--- src/rtl/raw_scoreboard.sv ---
// ---------------------------------------------------------------------------
// raw_scoreboard
//
// Purpose:
//   Sits beside the ID stage and tracks destinations of long-latency
//   producers (loads, multi-cycle ALU ops) whose data cannot be forwarded
//   until writeback. An instruction in ID that reads or overwrites such a
//   register stalls until the producer retires. The block also caps the
//   number of in-flight long ops, counts stall cycles, and flags writebacks
//   that do not match any tracked producer.
//
// Ports:
//   clk            pipeline clock
//   rst_n          asynchronous active-low reset
//   id_valid_i     ID holds a valid instruction
//   id_rs1_re_i    instruction reads rs1
//   id_rs1_addr_i  rs1 index
//   id_rs2_re_i    instruction reads rs2
//   id_rs2_addr_i  rs2 index
//   id_rd_we_i     instruction writes rd
//   id_rd_addr_i   rd index
//   id_long_i      result is produced late (not forwardable before WB)
//   flush_i        ID instruction is being killed
//   wb_done_i      a long-latency result is written back this cycle
//   wb_addr_i      register index of that result
//   stall_req_o    hold PC/IF/ID, insert bubble into EX
//   issue_fire_o   ID instruction advances this cycle
//   pending_o      per-register pending bits, bit 0 always 0
//   outstanding_o  number of tracked long ops
//   stall_cnt_o    saturating count of stall cycles
//   err_o          sticky protocol error
// ---------------------------------------------------------------------------
module raw_scoreboard #(
    parameter int MAX_OUTSTANDING = 4,
    parameter int CNT_W           = 3
) (
    input  logic             clk,
    input  logic             rst_n,
    input  logic             id_valid_i,
    input  logic             id_rs1_re_i,
    input  logic [4:0]       id_rs1_addr_i,
    input  logic             id_rs2_re_i,
    input  logic [4:0]       id_rs2_addr_i,
    input  logic             id_rd_we_i,
    input  logic [4:0]       id_rd_addr_i,
    input  logic             id_long_i,
    input  logic             flush_i,
    input  logic             wb_done_i,
    input  logic [4:0]       wb_addr_i,
    output logic             stall_req_o,
    output logic             issue_fire_o,
    output logic [31:0]      pending_o,
    output logic [CNT_W-1:0] outstanding_o,
    output logic [31:0]      stall_cnt_o,
    output logic             err_o
);

    localparam logic [CNT_W-1:0] MaxCnt = CNT_W'(MAX_OUTSTANDING);

    logic [31:0]      pending_q, pending_d;
    logic [CNT_W-1:0] outstanding_q, outstanding_d;
    logic [31:0]      stallCnt_q, stallCnt_d;
    logic             err_q, err_d;

    logic wbOk;
    logic rs1Haz;
    logic rs2Haz;
    logic wawHaz;
    logic capHaz;
    logic stallReq;
    logic issueFire;
    logic track;

    // Hazard detection. A writeback to the same index in this cycle releases
    // the consumer because the forwarding unit's WB path supplies the data.
    // The capacity check lets a new long op in when a slot frees this cycle.
    always_comb begin
        wbOk   = wb_done_i && (wb_addr_i != 5'd0) && pending_q[wb_addr_i];
        rs1Haz = id_rs1_re_i && (id_rs1_addr_i != 5'd0) && pending_q[id_rs1_addr_i]
                 && !(wb_done_i && (wb_addr_i == id_rs1_addr_i));
        rs2Haz = id_rs2_re_i && (id_rs2_addr_i != 5'd0) && pending_q[id_rs2_addr_i]
                 && !(wb_done_i && (wb_addr_i == id_rs2_addr_i));
        wawHaz = id_rd_we_i && (id_rd_addr_i != 5'd0) && pending_q[id_rd_addr_i]
                 && !(wb_done_i && (wb_addr_i == id_rd_addr_i));
        capHaz = id_long_i && id_rd_we_i && (id_rd_addr_i != 5'd0)
                 && (outstanding_q == MaxCnt) && !wbOk;

        stallReq  = id_valid_i && !flush_i && (rs1Haz || rs2Haz || wawHaz || capHaz);
        issueFire = id_valid_i && !flush_i && !stallReq;
        track     = issueFire && id_long_i && id_rd_we_i && (id_rd_addr_i != 5'd0);
    end

    // Next-state for the scoreboard. Retire clears first and track sets
    // afterwards, so a same-index retire+track leaves the register pending.
    // Bit 0 is forced low because x0 never holds a real result.
    always_comb begin
        pending_d     = pending_q;
        outstanding_d = outstanding_q;
        stallCnt_d    = stallCnt_q;
        err_d         = err_q;

        if (wbOk) begin
            pending_d[wb_addr_i] = 1'b0;
        end
        if (track) begin
            pending_d[id_rd_addr_i] = 1'b1;
        end
        pending_d[0] = 1'b0;

        if (track && !wbOk) begin
            outstanding_d = outstanding_q + CNT_W'(1);
        end else if (wbOk && !track) begin
            outstanding_d = outstanding_q - CNT_W'(1);
        end

        if (stallReq && (stallCnt_q != 32'hFFFF_FFFF)) begin
            stallCnt_d = stallCnt_q + 32'd1;
        end

        if (wb_done_i && !wbOk) begin
            err_d = 1'b1;
        end
    end

    // State registers with asynchronous active-low reset. All in-flight
    // tracking is dropped on reset since the pipeline resets alongside.
    always_ff @(posedge clk or negedge rst_n) begin
        if (!rst_n) begin
            pending_q     <= 32'd0;
            outstanding_q <= '0;
            stallCnt_q    <= 32'd0;
            err_q         <= 1'b0;
        end else begin
            pending_q     <= pending_d;
            outstanding_q <= outstanding_d;
            stallCnt_q    <= stallCnt_d;
            err_q         <= err_d;
        end
    end

    // Output mapping.
    always_comb begin
        stall_req_o   = stallReq;
        issue_fire_o  = issueFire;
        pending_o     = pending_q;
        outstanding_o = outstanding_q;
        stall_cnt_o   = stallCnt_q;
        err_o         = err_q;
    end

endmodule

--- config.mk ---
export PLATFORM = ihp-sg13g2
export DESIGN_NAME = raw_scoreboard
export DESIGN_NICKNAME = d
export VERILOG_FILES = /design/src/rtl/raw_scoreboard.sv
export SDC_FILE = /design/constraint.sdc
export NUM_CORES = 1
export LEC_CHECK = 0
export BUFFER_PORTS_ARGS = -buffer_cell sg13g2_buf_1
export CAP_MARGIN = 20
export CORE_MARGIN = 20
export CORE_UTILIZATION = 50
export CTS_CLUSTER_SIZE = 8
export DETAILED_ROUTE_END_ITERATION = 12
export HOLD_SLACK_MARGIN = 0.06
export PLACE_DENSITY = 0.83
export RECOVER_POWER = 50
export SYNTH_ARGS = -nofsm -noshare
export SYNTH_HDL_FRONTEND = slang
export SYNTH_SLANG_ARGS = --single-unit
export TNS_END_PERCENT = 1
--- constraint.sdc ---
create_clock -name clk -period 3.37 [get_ports clk]
set_input_delay 0.8425 -clock clk [delete_from_list [all_inputs] [get_ports clk]]
set_output_delay 0.8425 -clock clk [all_outputs]
set_load 0.02 [all_outputs]
--- ihp-sg13g2_excerpts/config.mk ---
# Some lines of ihp-sg13g2/config.mk
# A value set with ?= is a default, which the design's own settings replace.
export DONT_USE_CELLS += \
sg13g2_lgcp_1 \
sg13g2_sighold \
sg13g2_slgcp_1 \
sg13g2_dfrbp_2
export MIN_ROUTING_LAYER    ?= Metal2
export MAX_ROUTING_LAYER    ?= Metal5
--- ihp-sg13g2_excerpts/tech.lef ---
# Some lines of ihp-sg13g2/lef/sg13g2_tech.lef
LAYER Metal1
  TYPE ROUTING ;
  DIRECTION HORIZONTAL ;
  PITCH 0.42 ;
  WIDTH 0.16 ;
END Metal1
LAYER Metal2
  TYPE ROUTING ;
  DIRECTION VERTICAL ;
  PITCH 0.48 ;
  WIDTH 0.20 ;
END Metal2
LAYER Metal3
  TYPE ROUTING ;
  DIRECTION HORIZONTAL ;
  PITCH 0.42 ;
  WIDTH 0.20 ;
END Metal3
LAYER Metal4
  TYPE ROUTING ;
  DIRECTION VERTICAL ;
  PITCH 0.48 ;
  WIDTH 0.20 ;
END Metal4
LAYER Metal5
  TYPE ROUTING ;
  DIRECTION HORIZONTAL ;
  PITCH 0.42 ;
  WIDTH 0.20 ;
END Metal5
# Some lines of ihp-sg13g2/lef/sg13g2_stdcell.lef
SITE CoreSite
  CLASS CORE ;
  SIZE 0.48 BY 3.78 ;
END CoreSite
--- ihp-sg13g2_excerpts/setRC.tcl ---
# Some lines of ihp-sg13g2/setRC.tcl
# Resistance in kohm and capacitance in pF, per um of wire. Final timing uses extracted values instead.
set_layer_rc -layer Metal2 -resistance 2.53519E-03 -capacitance 1.69121E-04
set_layer_rc -layer Metal3 -resistance 1.54329E-03 -capacitance 1.82832E-04
set_layer_rc -layer Metal4 -resistance 6.31424E-04 -capacitance 1.66454E-04
set_layer_rc -layer Metal5 -resistance 6.84051E-04 -capacitance 8.57431E-05
set_wire_rc -signal -resistance 2.07259E-03 -capacitance 1.73072E-04
set_wire_rc -clock -resistance 2.48603E-03 -capacitance 1.44812E-04
--- ihp-sg13g2_excerpts/cells.lib ---
/* An excerpt, not the whole library; the values are those that the flow read. Cells: for some kinds
   of gate, the type with the most instances after synthesis of the first run. It also covers part
   of the worst setup path after layout of the first run. Some of that path's arcs have their delay
   table, with only the index points near the path's slews and loads. Of an arc's conditions, only
   those that set its delay on the path are kept. Other cells, attributes and tables are omitted. */
/* ihp-sg13g2/lib/sg13g2_stdcell_typ_1p20V_25C.lib */
library (sg13g2_stdcell_typ_1p20V_25C) {
  delay_model : table_lookup;
  capacitive_load_unit (1,pf);
  leakage_power_unit : "1pW";
  time_unit : "1ns";
  voltage_unit : "1V";
  nom_temperature : 25;
  nom_voltage : 1.2;
  operating_conditions (sg13g2_stdcell_typ_1p20V_25C) {
    process : 1;
    temperature : 25;
    voltage : 1.2;
  }
  lu_table_template (TIMING_DELAY_7x7ds1) {
    variable_1 : input_net_transition;
    variable_2 : total_output_net_capacitance;
  }
  cell (sg13g2_a221oi_1) {
    area : 14.5152;
    pin (Y) {
      direction : "output";
      function : "!((A1*A2)+(B1*B2)+C1)";
      max_capacitance : 0.3;
      timing () {
        related_pin : "A2";
        timing_sense : negative_unate;
        timing_type : combinational;
        when : "(A1 * B1 * !B2 * !C1)";
        cell_rise (TIMING_DELAY_7x7ds1) {
          index_1 ("0.0966, 0.174");
          index_2 ("0.001, 0.0234");
          values ( \
            "0.148888, 0.349803", \
            "0.16945, 0.373222" \
          );
        }
      }
    }
    pin (A1) {
      direction : "input";
      capacitance : 0.00296655;
    }
    pin (A2) {
      direction : "input";
      capacitance : 0.00300247;
    }
    pin (B1) {
      direction : "input";
      capacitance : 0.00292453;
    }
    pin (B2) {
      direction : "input";
      capacitance : 0.00302059;
    }
    pin (C1) {
      direction : "input";
      capacitance : 0.0028559;
    }
  }
  cell (sg13g2_and3_1) {
    area : 12.7008;
    pin (X) {
      direction : "output";
      function : "(A*B*C)";
      max_capacitance : 0.3;
      timing () {
        related_pin : "B";
        timing_sense : positive_unate;
        timing_type : combinational;
        cell_rise (TIMING_DELAY_7x7ds1) {
          index_1 ("0.174, 0.3294");
          index_2 ("0.001, 0.0234");
          values ( \
            "0.152556, 0.230409", \
            "0.186527, 0.267492" \
          );
        }
      }
    }
    pin (A) {
      direction : "input";
      capacitance : 0.00253572;
    }
    pin (B) {
      direction : "input";
      capacitance : 0.00251441;
    }
    pin (C) {
      direction : "input";
      capacitance : 0.00252248;
    }
  }
  cell (sg13g2_buf_1) {
    area : 7.2576;
    pin (X) {
      direction : "output";
      function : "A";
      max_capacitance : 0.3;
      timing () {
        related_pin : "A";
        timing_sense : positive_unate;
        timing_type : combinational;
        cell_rise (TIMING_DELAY_7x7ds1) {
          index_1 ("0.0186, 0.0966, 0.174");
          index_2 ("0.001, 0.0234, 0.039, 0.0648");
          values ( \
            "0.0497009, 0.115315, 0.158891, 0.230819", \
            "0.0829743, 0.149228, 0.192875, 0.26469", \
            "0.103788, 0.170779, 0.214343, 0.286279" \
          );
        }
      }
    }
    pin (A) {
      direction : "input";
      capacitance : 0.00226339;
    }
  }
  cell (sg13g2_dfrbpq_1) {
    area : 48.9888;
    cell_leakage_power : 510.516;
    pin (Q) {
      direction : "output";
      function : "IQ";
      max_capacitance : 0.3;
    }
    pin (CLK) {
      direction : "input";
      capacitance : 0.00276968;
    }
    pin (D) {
      direction : "input";
      capacitance : 0.00141962;
    }
    pin (RESET_B) {
      direction : "input";
      capacitance : 0.00508666;
    }
    ff (IQ,IQN) {
      clear : "RESET_B'";
      clocked_on : "CLK";
      next_state : "D";
    }
  }
  cell (sg13g2_mux2_1) {
    area : 18.144;
    pin (X) {
      direction : "output";
      function : "(!S*A0)+(S*A1)";
      max_capacitance : 0.3;
      timing () {
        related_pin : "S";
        timing_sense : negative_unate;
        timing_type : combinational;
        when : "(A0 * !A1)";
        cell_fall (TIMING_DELAY_7x7ds1) {
          index_1 ("0.0966, 0.174, 0.3294");
          index_2 ("0.001, 0.0234, 0.039");
          values ( \
            "0.171992, 0.237997, 0.274246", \
            "0.193266, 0.259153, 0.295551", \
            "0.223782, 0.289763, 0.326061" \
          );
        }
      }
    }
    pin (A0) {
      direction : "input";
      capacitance : 0.00278055;
    }
    pin (A1) {
      direction : "input";
      capacitance : 0.00288461;
    }
    pin (S) {
      direction : "input";
      capacitance : 0.00505031;
    }
  }
  cell (sg13g2_nand4_1) {
    area : 10.8864;
    pin (Y) {
      direction : "output";
      function : "!(A*B*C*D)";
      max_capacitance : 0.3;
      timing () {
        related_pin : "D";
        timing_sense : negative_unate;
        timing_type : combinational;
        cell_fall (TIMING_DELAY_7x7ds1) {
          index_1 ("0.0186, 0.0966, 0.174");
          index_2 ("0.001, 0.0234, 0.039");
          values ( \
            "0.0829563, 0.26089, 0.383439", \
            "0.108794, 0.289985, 0.412895", \
            "0.1265, 0.313436, 0.436884" \
          );
        }
      }
    }
    pin (A) {
      direction : "input";
      capacitance : 0.00287103;
    }
    pin (B) {
      direction : "input";
      capacitance : 0.00301034;
    }
    pin (C) {
      direction : "input";
      capacitance : 0.00302907;
    }
    pin (D) {
      direction : "input";
      capacitance : 0.00299934;
    }
  }
  cell (sg13g2_nor2b_2) {
    area : 12.7008;
    pin (Y) {
      direction : "output";
      function : "!(A+!B_N)";
      max_capacitance : 0.6;
      timing () {
        related_pin : "B_N";
        timing_sense : positive_unate;
        timing_type : combinational;
        cell_rise (TIMING_DELAY_7x7ds1) {
          index_1 ("0.0186, 0.0966");
          index_2 ("0.001, 0.0468");
          values ( \
            "0.0785573, 0.213982", \
            "0.116584, 0.252127" \
          );
        }
      }
    }
    pin (A) {
      direction : "input";
      capacitance : 0.00567165;
    }
    pin (B_N) {
      direction : "input";
      capacitance : 0.00268047;
    }
  }
  cell (sg13g2_o21ai_1) {
    area : 9.072;
    cell_leakage_power : 126.64;
    pin (Y) {
      direction : "output";
      function : "!((A1+A2)*B1)";
      max_capacitance : 0.3;
    }
    pin (A1) {
      direction : "input";
      capacitance : 0.00337155;
    }
    pin (A2) {
      direction : "input";
      capacitance : 0.0033406;
    }
    pin (B1) {
      direction : "input";
      capacitance : 0.00320963;
    }
  }
  cell (sg13g2_or4_1) {
    area : 14.5152;
    pin (X) {
      direction : "output";
      function : "(A+B+C+D)";
      max_capacitance : 0.3;
      timing () {
        related_pin : "B";
        timing_sense : positive_unate;
        timing_type : combinational;
        cell_rise (TIMING_DELAY_7x7ds1) {
          index_1 ("0.0186, 0.0966");
          index_2 ("0.001, 0.0234, 0.039");
          values ( \
            "0.0667696, 0.135036, 0.178975", \
            "0.108124, 0.176745, 0.220636" \
          );
        }
      }
    }
    pin (A) {
      direction : "input";
      capacitance : 0.00258785;
    }
    pin (B) {
      direction : "input";
      capacitance : 0.00249715;
    }
    pin (C) {
      direction : "input";
      capacitance : 0.00246439;
    }
    pin (D) {
      direction : "input";
      capacitance : 0.00238229;
    }
  }
  cell (sg13g2_xnor2_1) {
    area : 14.5152;
    cell_leakage_power : 194.767;
    pin (Y) {
      direction : "output";
      function : "!(A^B)";
      max_capacitance : 0.3;
    }
    pin (A) {
      direction : "input";
      capacitance : 0.00562179;
    }
    pin (B) {
      direction : "input";
      capacitance : 0.00508831;
    }
  }
}
# ---- Word-level counts from Yosys, hierarchy flattened
# Index checks and enable logic that the tools add are counted.
dict set report op_classes {
  add_sub_neg 3
  multipliers 0
  div_mod_pow 0
  order_cmp 6
  n_eq_ne 5
  shifts 0
  muxes 16
  bitwise 3
  reduce_logical 45
}
# operator count
set ops {}
lappend ops {{32-bit 2-to-1 mux} 2}
lappend ops {{32-bit by 1-bit adder with 32-bit output (second input constant)} 1}
lappend ops {{32-bit AND} 1}
lappend ops {{32-bit != test (second input constant)} 1}
lappend ops {{32-bit inverter} 1}
lappend ops {{32-bit OR} 1}
lappend ops {{1-bit logical AND} 30}
lappend ops {{5-bit by 6-bit < comparator with 1-bit output (second input constant)} 4}
lappend ops {{1-bit binary-select mux with 5-bit select} 4}
lappend ops {{5-bit nonzero test} 4}
lappend ops {{5-bit == test} 3}
lappend ops {{1-bit demux with 5-bit select} 2}
lappend ops {{5-bit by 1-bit greater-or-equal comparator with 1-bit output (second input constant)} 2}
lappend ops {{1-bit zero test} 7}
lappend ops {{1-bit 2-to-1 mux} 6}
lappend ops {{3-bit 2-to-1 mux} 2}
lappend ops {{3-bit by 1-bit adder with 3-bit output (second input constant)} 1}
lappend ops {{3-bit == test (second input constant)} 1}
lappend ops {{1-bit logical OR} 3}
lappend ops {{3-bit by 1-bit subtractor with 3-bit output (second input constant)} 1}
lappend ops {{2-bit nonzero test} 1}
dict set report totals {
  reg_bits 67
  latchBits 0
  ramBits 0
  rom_bits 0
  input_bits 29
  output_inout_bits 70
  word_cells 82
  n_memories 0
}

# ---- Logic depth before layout (Yosys ltp)
# Gate-level depths: netlist of the first run.
dict set report logic_depth {
  word_depth 17
  mapped_depth 15
  depth_no_buf 9
}

# ---- Least setup slack after synthesis of the first run
# No wires, ideal clock.
dict set report synth_timing {
  kind {input port to output port}
  startpoint {input id_rs1_addr_i[1]}
  endpoint {output stall_req_o}
  t_arrival_ns 2.147
  required_time_ns 2.528
  slack_ns 0.380
  stages 11
  n_path_buf 5
  path_cell_list {buf_2 -> buf_2 -> mux4_1 -> mux2_1 -> a221oi_1 -> nor4_1 -> or4_1 -> buf_4 -> nor2b_2 -> buf_8 -> buf_4}
}
dict set report synth_between {
  elab_chain_len 8
  elab_cells_between_ends 13
  classes_between {eq/ne: 1; mux: 2; reduce/logical: 10}
}
# element line_no
set synth_lines {}
lappend synth_lines {{start: declaration} 41} ;# input logic [4:0] id_rs1_addr_i,
lappend synth_lines {{1-bit binary-select mux with 5-bit select, or another cell as far along} 79} ;# rs1Haz = id_rs1_re_i && (id_rs1_addr_i != 5'd0) && pending_q[id_rs1_addr_i]
lappend synth_lines {{1-bit 2-to-1 mux (not written as such), or another cell as far along} 79}
lappend synth_lines {{1-bit logical AND or 1-bit zero test (tied branches)} {79, 80}}
lappend synth_lines {{1-bit logical AND (*)} 80} ;# && !(wb_done_i && (wb_addr_i == id_rs1_addr_i));
lappend synth_lines {{1-bit logical OR (*) (3 in series)} 88} ;# stallReq = id_valid_i && !flush_i && (rs1Haz || rs2Haz || wawHaz || capHaz);
lappend synth_lines {{1-bit logical AND (*)} 88}
lappend synth_lines {{end: declaration} 50} ;# output logic stall_req_o,
# Mark *: on every way between the ends. The rest lies on a longest branch, timed or not. The select of a mux whose other input is x is not followed.

# ---- Worst setup path after layout of the first run
dict set report layout_timing {
  startpoint {input wb_addr_i[0]}
  endpoint {output stall_req_o}
}
dict set report layout_between {
  elab_chain_len 8
  elab_cells_between_ends 23
  classes_between {eq/ne: 3; mux: 2; reduce/logical: 18}
}
# element line_no
set layout_lines {}
lappend layout_lines {{start: declaration} 49} ;# input logic [4:0] wb_addr_i,
lappend layout_lines {{parallel branches: the longest is 6 deep, another holds 1-bit binary-select mux with 5-bit select} --}
lappend layout_lines {{1-bit logical OR (*)} 88}
lappend layout_lines {{1-bit logical AND (*)} 88}
# Every way passes the cells marked *. The select of a mux whose other input is x is not followed.

# ---- Cells and area after synthesis of the first run, for the excerpt's cell types
# lib_cell count total_area_um2
set synth_cells_by_type {}
lappend synth_cells_by_type {o21ai_1 73 662.3}
lappend synth_cells_by_type {dfrbpq_1 67 3282.2}
lappend synth_cells_by_type {xnor2_1 45 653.2}
lappend synth_cells_by_type {mux2_1 30 544.3}
lappend synth_cells_by_type {nand4_1 21 228.6}
lappend synth_cells_by_type {and3_1 11 139.7}
lappend synth_cells_by_type {buf_1 11 79.8}
lappend synth_cells_by_type {a221oi_1 5 72.6}
lappend synth_cells_by_type {nor2b_2 2 25.4}
lappend synth_cells_by_type {or4_1 1 14.5}
lappend synth_cells_by_type {{other types (26)} 196 2500.2}
lappend synth_cells_by_type {total 462 8202.9}

# ---- Slew, load and delay along the final worst setup path of the first run
# Loads are pin plus wire capacitance. Wire resistance can move a delay away from a plain table lookup.
dict set report layout_path_start {
  kind {input port to output port}
  input_arrival_ns 0.8425
}
# lib_cell pins edge_in_out input_wire_delay_ns in_slew_ns output_load_pF arc_delay_ns
set layout_path_arcs {}
lappend layout_path_arcs {buf_1 {A to X} {rise to rise} 0.0001 0.0001 0.0178 0.0906}
lappend layout_path_arcs {buf_1 {A to X} {rise to rise} 0.0003 0.0796 0.0486 0.2115}
lappend layout_path_arcs {mux2_1 {S to X} {rise to fall} 0.0009 0.2025 0.0032 0.2054}
lappend layout_path_arcs {nand3_1 {C to Y} {fall to rise} 0.0000 0.0382 0.0050 0.0510}
lappend layout_path_arcs {nand4_1 {D to Y} {rise to fall} 0.0001 0.0490 0.0077 0.1466}
lappend layout_path_arcs {a221oi_1 {A2 to Y} {fall to rise} 0.0001 0.1202 0.0118 0.2527}
lappend layout_path_arcs {and3_1 {B to X} {rise to rise} 0.0001 0.2093 0.0041 0.1712}
lappend layout_path_arcs {or4_1 {B to X} {rise to rise} 0.0000 0.0394 0.0202 0.1364}
lappend layout_path_arcs {nor2b_2 {B_N to Y} {rise to rise} 0.0003 0.0943 0.0110 0.1448}
lappend layout_path_arcs {buf_1 {A to X} {rise to rise} 0.0002 0.0686 0.0264 0.1450}
dict set report layout_capture {
  t_arrival_ns 2.4005
  required_time_ns 2.5275
  slack_ns 0.1270
}

==> metrics.csv, run 1 <==
metric,value,unit
WS Path Type,primary input to primary output,
GR Overflow Total,0,
compound-cell area share of the yosys netlist,9.91,%
Vias/cell,7.12,
root buffer cell,buf_4,
Worst Skew,0.0109,ns
mux share of post-synthesis cell area,15.5,%
RSZ-0062 raised after global routing,no,
Remaining DRCs,0,
worst skew pair latency,0.33,ns
"area leader, netlist",dfrbpq_1,
status,"complete, but fails checks",
Leakage Power,474,nW
Critical Path RT,2.53,ns
Overall Power,2.11,mW
Final setup viols,0,
fin crit period,3.24,ns
overall global routing resource usage,9.19,%
xor and xnor area share after synthesis,8.14,%
clock slew at reported path FFs,0.03,ns
fmax,308,MHz
violated checks,max-fanout violations,
hpwl dp,14900,µm
IO Port Bufs,97,
area share of the largest cell type after synthesis,40.0,%
R2R Setup Slk,1.03,ns
Die Area,28300,µm²
largest net degree at the start of global routing,17,
Final Cell Area,9150,µm²
DR WL/cell,33.0,µm
Initial Utilization,51.5,%
sequential share of the synthesized area,40.0,%
Metal2 Usage GRT,23.1,%
Setup TNS,0,ns
clock buffer depth,2,
Total Nets Final,606,
fin cells,588,
synth top area cells,"dfrbpq_1 40%, mux4_1 8.8%, o21ai_1 8.1%",
critical path startpoint category,primary input,
CTS tree,built,
max cap viols,0,
Mapped Cells,462,
Post-CTS Setup Inserts,0,
Cell variety after synth,36,
Critical Path AT,2.40,ns
worst slew pin tran,0.475,ns
first-pass GRT wire length,29200,µm
net count after synthesis,491,
final WL,19400,µm
Pins Over Slew Limit,0,
Fin. Hold Viols,0,
standard-cell rows,33,
crit share post-route,96.2,%
CTS Buf Count,17,
Post-CTS Hold Fix Bufs,0,
Worst slew margin,81.0,%
Mapped Avg Cell Area,17.8,µm²
# Taps,0,
Metal4 Use GR,0.210,%
Synth Cell Area,8200,µm²
slack of the critical path,0.127,ns
Area growth syn-to-layout,11.6,%
Placeable Area,15900,µm²
final core occ,57.5,%
Worst Hold Class,flip-flop to flip-flop,
H-tree depth,4,
Layout fillers,844,
#FFs+latches synth,67,
io pins,99,
Fin Hold WS,0.280,ns
antenna violations before repair,0,
Num Clock Sinks,67,
Post-DP Area,8690,µm²
final antenna-violating net count,0,
Simple-Gate Fraction of Synth Area,19.4,%
Vias,4185,
share of cells above drive strength 1,4.59,%
GR peak layer,Metal2,
Yosys warning count,1,
crit-path max FO,7,
Die Height,168,µm
Antenna Cells,0,
GR Layer Usage Metal3,14.5,%
max-fanout violation count,1,
Cells after DPL,558,
Peak VDD IR,3.10,mV
vias in the first global route,4014,
largest family of logic cells by synthesized area,simple AND/OR/NAND/NOR gates,
die width,168,µm
routability cong.,0.605,
Cell Pwr Density,231,nW/µm²
DRT Pass-1 Iters,5,
# resized after CTS,0,
pre-CTS setup slack,0.143,ns
Starting DRT DRC Count,366,
Crit. End Element,primary output,
[flip-flops by register name (all words and copies together), names as in the netlist]
name and count:
stall_cnt_o 32, pending_o 31, outstanding_o 3, err_o 1
[worst max-delay path, cell delays in order]
cell and delay [ns]:
buf_1 0.09, buf_1 0.21, mux2_1 0.21, nand3_1 0.05, nand4_1 0.15, a221oi_1 0.25, and3_1 0.17, or4_1 0.14
nor2b_2 0.14, buf_1 0.14
[cells in the final DEF (no fill, tap or decap), types with 3 or more instances in the layout]
| cell type | n |
|---|---|
| a21oi_1 | 6 |
| a221oi_1 | 5 |
| and2_1 | 6 |
| and3_1 | 11 |
| and4_1 | 5 |
| buf_1 | 135 |
| buf_2 | 3 |
| buf_8 | 16 |
| dfrbpq_1 | 67 |
| inv_1 | 23 |
| mux2_1 | 30 |
| mux4_1 | 19 |
| nand2_1 | 21 |
| nand2b_1 | 8 |
| nand3_1 | 32 |
| nand3b_1 | 12 |
| nand4_1 | 21 |
| nor2_1 | 10 |
| nor2b_1 | 14 |
| nor3_1 | 7 |
| o21ai_1 | 73 |
| xnor2_1 | 45 |
[cell type report]
type / count / area [µm²] / share of cell area, %
multi-input cells: 342 / 4340 / 47.4
tie cells: 1 / 7.26 / 0.0793
repair buffers: 138 / 1010 / 11.0
clock inverters: 13 / 70.8 / 0.773
flip-flops and latches: 67 / 3280 / 35.9
inverters: 10 / 54.4 / 0.595
clock buffers: 17 / 392 / 4.28
[cell usage after synthesis, drive strengths merged]
master and count:
and4 5, nand3b 12, nand4 21, a21o 1, inv 10, nand2b 9, dfrbpq 67, nor4 2
mux2 30, xnor2 45, and3 11, or4 1, nor3 7, o21ai 73, and2 6, nor2b 16
a22oi 1, buf 42, or3 2, nand3 32, nand2 23, tielo 1, nor2 12, xor2 1
mux4 19, a221oi 5, a21oi 6, or2 2
[per-layer routing]
metal / vias to the layer above / wire length (µm)
Metal3: 237 / 8640
Metal4: 9 / 1420
Metal2: 1953 / 9270
Metal1: 1986 / -
Metal5: - / 47
[where the power goes]
group,internal [mW],switching (mW)
clock,0.369,0.235
sequential,1.16,0.0575
combinational,0.127,0.160
total,1.66,0.453
[kinds of logic after synthesis]
| logic type | count (synthesis) |
|---|---|
| simple gates | 161 |
| compound gates | 86 |
| flops | 67 |
| buf+inv | 52 |
| mux | 49 |
| xor+xnor | 46 |
| other cells | 1 |
[path summary, 6_finish.rpt]
kind,cells past startpoint,to,startpoint
min in group asynchronous,1,stall_cnt_o[7]$_DFFE_PN0P_,rst_n
hold reg to reg,1,err_o$_DFFE_PN0P_,err_o$_DFFE_PN0P_
max in group asynchronous,3,pending_o[25]$_DFF_PN0_,rst_n
hold / removal,1,err_o$_DFFE_PN0P_,err_o$_DFFE_PN0P_
setup / recovery,10,stall_req_o,wb_addr_i[0]
setup reg to reg,13,stall_cnt_o[24]$_DFFE_PN0P_,pending_o[18]$_DFF_PN0_
Note: power is estimated with default switching activity, not from simulation.
==> inputs of run 2 (changes only) <==
--- a/config.mk
+++ b/config.mk
@@ -5,6 +5,7 @@
 export SDC_FILE = /design/constraint.sdc
 export NUM_CORES = 1
 export LEC_CHECK = 0
+export ABC_AREA = 1
 export BUFFER_PORTS_ARGS = -buffer_cell sg13g2_buf_1
 export CAP_MARGIN = 20
 export CORE_MARGIN = 20
@@ -12,7 +13,7 @@
 export CTS_CLUSTER_SIZE = 8
 export DETAILED_ROUTE_END_ITERATION = 12
 export HOLD_SLACK_MARGIN = 0.06
-export PLACE_DENSITY = 0.83
+export PLACE_DENSITY = 0.82
 export RECOVER_POWER = 50
 export SYNTH_ARGS = -nofsm -noshare
 export SYNTH_HDL_FRONTEND = slang
==> constraint.sdc (replaced) <==
create_clock -name clk -period 3.37 [get_ports clk]
set_input_delay 0.8425 -clock clk [delete_from_list [all_inputs] [get_ports clk]]
set_output_delay 0.8425 -clock clk [all_outputs]
set_load 0.1 [all_outputs]
==> run 2 against run 1 <==
Against the previous run: the flow still finishes with violations (max-fanout violations); via count up 26%; cell area increased by 11%; clock skew decreased by 0.0064 ns; worst hold slack improved by 0.00053 ns; combinational power rose to 3.6 times the previous value; register-to-register slack improved by 0.38 ns; clock power increased by 0.7%; utilization grew 1.8 points; flip-flop and latch count unchanged; critical endpoint unchanged; largest power group unchanged.
==> metrics.csv, run 2 <==
metric,value,unit
hold path start,err_o$_DFFE_PN0P_,
fin crit period,3.12,ns
Cell Pwr Density,300,nW/µm²
mux share of post-synthesis cell area,0.202,%
max-fanout violation count,1,
# Taps,0,
Vias/cell,6.03,
first-pass GRT wire length,33600,µm
WS Path Type,primary input to primary output,
root buffer cell,buf_4,
"most common cell after layout, fill and taps aside",nand2_1,
Worst Skew,0.00454,ns
crit path launch,id_rd_addr_i[1],
final WL,21500,µm
clock slew at reported path FFs,0.03,ns
Worst slew margin,82.3,%
Leakage Power,478,nW
reg-to-reg startpoint,stall_cnt_o[0]$_DFFE_PN0P_,
Synth Cell Area,8990,µm²
footprint of the multi-input gates,4950,µm²
Layout fillers,991,
Max Used Layer,Metal5,
Mapped Avg Cell Area,12.1,µm²
vias in the first global route,5261,
Remaining DRCs,0,
Vias,5270,
Pins Over Slew Limit,0,
Reg2Reg Depth,16,
GR Overflow Total,0,
Post-CTS Setup Inserts,0,
Placeable Area,17200,µm²
Yosys warning count,1,
pre-CTS setup slack,0.280,ns
Worst setup endpoint,stall_req_o,
Die Area,30300,µm²
worst skew pair latency,0.33,ns
xor and xnor area share after synthesis,5.33,%
Final setup viols,0,
max FFs per register,32,
Simple-Gate Fraction of Synth Area,36.5,%
Worst Hold Class,flip-flop to flip-flop,
sequential share of the synthesized area,36.5,%
# resized after CTS,0,
largest net degree at the start of global routing,17,
CTS Buf Count,17,
most numerous cell in the Yosys netlist,nand2_1,
clock buffer depth,2,
DR WL/cell,24.6,µm
CTS tree,built,
Crit. End Element,primary output,
DR WL Metal4,1380,µm
largest family of logic cells by synthesized area,simple AND/OR/NAND/NOR gates,
share of cells above drive strength 1,6.18,%
worst slew pin tran,0.443,ns
overall global routing resource usage,9.52,%
final antenna-violating net count,0,
Post-CTS Hold Fix Bufs,0,
Num Clock Sinks,67,
crit-path max FO,8,
area share of the largest cell type after synthesis,36.5,%
violated checks,max-fanout violations,
max cap viols,0,
DR WL Metal3,9800,µm
WL Metal2,10300,µm
fmax,321,MHz
Die Height,174,µm
H-tree depth,4,
die width,174,µm
compound-cell area share of the yosys netlist,13.0,%
Fin Hold WS,0.280,ns
routability cong.,0.545,
Initial Utilization,52.2,%
"top cells by count, synth","172 x nand2_1, 93 x nor2_1, 85 x o21ai_1, 68 x inv_1, 67 x dfrbpq_1",
slack of the critical path,0.252,ns
standard-cell rows,34,
Critical Path RT,2.53,ns
Starting DRT DRC Count,377,
R2R Setup Slk,1.41,ns
hpwl dp,17400,µm
Critical Path AT,2.28,ns
critical path startpoint category,primary input,
RR Endpoint,stall_cnt_o[28]$_DFFE_PN0P_,
Post-synth top flop,dfrbpq_1,
final core occ,59.2,%
Peak VDD IR,4.09,mV
antenna violations before repair,0,
Total Nets Final,892,
Cell variety after synth,31,
status,"complete, but fails checks",
io pins,99,
Antenna Cells,0,
RSZ-0062 raised after global routing,no,
Setup TNS,0,ns
synth top area cells,"dfrbpq_1 37%, nand2_1 14%, o21ai_1 8.6%",
crit share post-route,92.5,%
most frequent cells in the layout,"173 x nand2_1, 131 x buf_1, 93 x nor2_1",
Fin. Hold Viols,0,
"area leader, netlist",dfrbpq_1,
FF/Latch Area,3280,µm²
DRT Pass-1 Iters,4,
Mapped Cells,740,
IO Port Bufs,97,
Area growth syn-to-layout,13.4,%
net count after synthesis,769,
#FFs+latches synth,67,
-- run 2: changes by cell type after synthesis, moves of 10 or more --
| cell | before | now |
|---|---|---|
| o21ai_1 | 73 | 85 |
| mux2_1 | 30 | 1 |
| mux4_1 | 19 | 0 |
| nand2_1 | 21 | 172 |
| xnor2_1 | 45 | 23 |
| a21oi_1 | 6 | 30 |
| nand4_1 | 21 | 5 |
| nor3_1 | 7 | 30 |
| nand2_2 | 2 | 12 |
| nand3_1 | 32 | 47 |
| inv_1 | 10 | 68 |
| nor2_1 | 10 | 93 |
| nand3b_1 | 12 | 0 |
-- run 2: where the power goes --
group	switching, mW	internal [mW]	total (mW)
sequential	0.124	1.30	1.42
combinational	0.823	0.207	1.03
clock	0.239	0.369	0.608
-- run 2: per-layer routing --
metal   vias to the layer above  GRT usage [%]
Metal5                        -         0.0459
Metal4                        4          0.118
Metal3                      246           15.5
Metal1                     2683              -
Metal2                     2337           23.3
-- run 2: worst min path at each step --
stage / slack [ns] / depth (start not counted) / to
after floorplan: 0.54 / 2 / err_o$_DFFE_PN0P_
after global routing: 0.29 / 2 / err_o$_DFFE_PN0P_
after global placement: 0.28 / 1 / stall_cnt_o[4]$_DFFE_PN0P_
after CTS: 0.28 / 2 / err_o$_DFFE_PN0P_
final: 0.28 / 2 / err_o$_DFFE_PN0P_
after detailed placement: 0.27 / 2 / err_o$_DFFE_PN0P_
-- run 2: stage by stage --
step                      instances  power, mW  instance area (µm²)
after detailed placement        844       2.47                 9730
final                           874       3.06                10200
after global routing            874       3.18                10200
after global placement          844       2.45                 9730
after CTS                       874       3.07                10200
after floorplan                 740       2.26                 9000
-- run 2: logic make-up after synthesis --
group	after synthesis
AO/OA/AOI/OAI	126
XOR/XNOR	33
other	1
AND/OR/NAND/NOR	406
multiplexers	1
buffers and inverters	106
flip-flops	67
-- run 2: area by class of cell --
class,instances,area share (%)
clock buffers,17,3.84
repair buffers,138,10.7
inverters,72,3.95
multi-input cells,566,48.6
clock inverters,13,0.694
flip-flops and latches,67,32.2
tie cells,1,0.0712
-- run 2: critical path, stage by stage --
cell and delay (ns):
buf_1 0.16, inv_1 0.10, nor2_1 0.24, buf_1 0.16, nand2_1 0.08, o21ai_1 0.10
nor2_1 0.05, nor2b_1 0.07, nand2_1 0.04, nand2_1 0.05, nand2_1 0.07, nor2_1 0.07
nor2_2 0.10, buf_8 0.14
==> inputs of run 3 (changes only) <==
--- a/config.mk
+++ b/config.mk
@@ -13,7 +13,7 @@
 export CTS_CLUSTER_SIZE = 8
 export DETAILED_ROUTE_END_ITERATION = 12
 export HOLD_SLACK_MARGIN = 0.06
-export PLACE_DENSITY = 0.82
+export PLACE_DENSITY = 0.76
 export RECOVER_POWER = 50
 export SYNTH_ARGS = -nofsm -noshare
 export SYNTH_HDL_FRONTEND = slang
==> run 3 against run 2 <==
Against the previous run: the flow still finishes with violations (max-fanout violations); clock skew is 0.0014 ns higher; sequential power is essentially flat; register-to-register slack worse by 0.11 ns; utilization down 0.22 points; combinational power about the same; first-iteration DRC count is 1.1% higher; global-route usage up 0.41 points; total power is 0.22% higher; largest cell class unchanged; highest routed layer unchanged.
==> metrics.csv, run 3 (synthesis gave the netlist of run 2 again) <==
metric,value,unit
Vias/cell,6.29,
Die Area,30300,µm²
RSZ-0062 raised after global routing,no,
fin cells,872,
status,"complete, but fails checks",
worst skew pair latency,0.33,ns
first-pass GRT wire length,34800,µm
"most common cell after layout, fill and taps aside",nand2_1,
final WL,22600,µm
Pins Over Slew Limit,0,
FF/Latch Area,3280,µm²
Fin Hold WS,0.284,ns
most frequent cells in the layout,"172 x nand2_1, 128 x buf_1, 93 x nor2_1",
final antenna-violating net count,0,
Placeable Area,17200,µm²
Most Frequent Cell on Critical Path,nand2_1,
Total Nets Final,890,
largest net degree at the start of global routing,17,
fin crit period,3.16,ns
Critical Path AT,2.31,ns
Crit-path slowest cell,nor2_1,
io pins,99,
crit share post-route,93.7,%
Worst slew margin,82.5,%
Setup TNS,0,ns
Peak VDD IR,4.00,mV
crit-path max FO,8,
CTS tree,built,
fmax,317,MHz
Cell Pwr Density,302,nW/µm²
Vias,5487,
Post-CTS Setup Inserts,0,
violated checks,max-fanout violations,
Remaining DRCs,0,
CTS Buf Count,17,
worst slew pin tran,0.439,ns
DRT Pass-1 Iters,4,
max-fanout violation count,1,
CP Buf/Inv Count,4,
Initial Utilization,52.2,%
hpwl dp,18200,µm
H-tree depth,4,
# resized after CTS,0,
root buffer cell,buf_4,
Starting DRT DRC Count,381,
Worst Hold Class,flip-flop to flip-flop,
clock slew at reported path FFs,0.03,ns
footprint of the multi-input gates,4960,µm²
standard-cell rows,34,
WS Path Type,primary input to primary output,
GR Layer Usage Metal3,15.6,%
Worst Skew,0.00595,ns
Layout fillers,981,
Antenna Cells,0,
Overall Power,3.07,mW
worst path cell trace,buf_1 > inv_1 > nor2_1 > buf_1 > a22oi_1 > nand2_1 > nand2_1 > nand2_1 > nor2_1 > nand2_1 > nand2_1 > nand2_1 > nor2_1 > nor2_2 > buf_8,
Num Clock Sinks,67,
DR WL/cell,25.9,µm
Cells after DPL,842,
clock buffer depth,2,
CP top delay family,simple AND/OR/NAND/NOR gates,
critical path startpoint category,primary input,
Critical Path RT,2.53,ns
Metal2 Usage GRT,24.6,%
Area growth syn-to-layout,13.0,%
Fin. Hold Viols,0,
GR peak layer,Metal2,
GR Overflow Total,0,
max cap viols,0,
routability cong.,0.520,
share of cells above drive strength 1,6.42,%
die width,174,µm
Metal4 Use GR,0.621,%
Leakage Power,484,nW
IO Port Bufs,97,
overall global routing resource usage,9.92,%
max FFs per register,32,
Critical Path Max Stage Delay,0.28,ns
Die Height,174,µm
Post-CTS Hold Fix Bufs,0,
antenna violations before repair,0,
Final setup viols,0,
Crit. End Element,primary output,
# Taps,0,
vias in the first global route,5265,
-- run 3: where the power goes --
part           internal [mW]  switching (mW)
logic                  0.205           0.830
clock network          0.369           0.240
registers               1.30           0.125
-- run 3: path summary, 6_finish.rpt --
check,from,end,slack (ns),cells past startpoint
worst max-delay path,id_rd_addr_i[1],stall_req_o,0.21,15
worst min-delay path,err_o$_DFFE_PN0P_,err_o$_DFFE_PN0P_,0.28,2
worst max register to register,pending_o[10]$_DFF_PN0_,stall_cnt_o[21]$_DFFE_PN0P_,1.30,19
worst min register to register,err_o$_DFFE_PN0P_,err_o$_DFFE_PN0P_,0.28,2
max in group asynchronous,rst_n,pending_o[19]$_DFF_PN0_,1.92,4
min in group asynchronous,rst_n,stall_cnt_o[12]$_DFFE_PN0P_,0.85,1
-- run 3: layout make-up --
cell class | instances | share of cell area, %
clock buffers | 17 | 3.86
clock inverters | 13 | 0.697
inverters | 72 | 3.97
multi-input cells | 566 | 48.8
flip-flops and latches | 67 | 32.3
tie cells | 1 | 0.0715
repair buffers | 136 | 10.3
-- run 3: worst register-to-register path: stages, from the launching register on --
cell,delay [ns]
dfrbpq_1,0.21
inv_1,0.12
nor2_1,0.07
nor2_1,0.09
nand2_1,0.09
nand2_1,0.05
nand2_1,0.05
nor2_1,0.06
nand2_1,0.09
nand2_2,0.07
nand2_1,0.06
nand2_1,0.06
nor2_1,0.06
nor2_2,0.10
nor2b_1,0.23
buf_2,0.20
buf_2,0.15
buf_1,0.10
nor2_1,0.04
a21oi_1,0.06
-- run 3: per-stage QoR --
| stage | worst slack, ns | instance area (µm²) | utilization, % |
|---|---|---|---|
| after floorplan | 0.421 | 9000 | - |
| after global placement | 0.330 | 9690 | 56.3 |
| after detailed placement | 0.265 | 9690 | 56.3 |
| after CTS | 0.261 | 10200 | 59.0 |
| after global routing | 0.0834 | 10200 | 59.0 |
| final | 0.213 | 10200 | 59.0 |
-- run 3: metal layers --
metal / wire [µm] / vias up
Metal2: 10700 / 2501
Metal5: 35 / -
Metal4: 1630 / 2
Metal3: 10200 / 312
Metal1: - / 2672
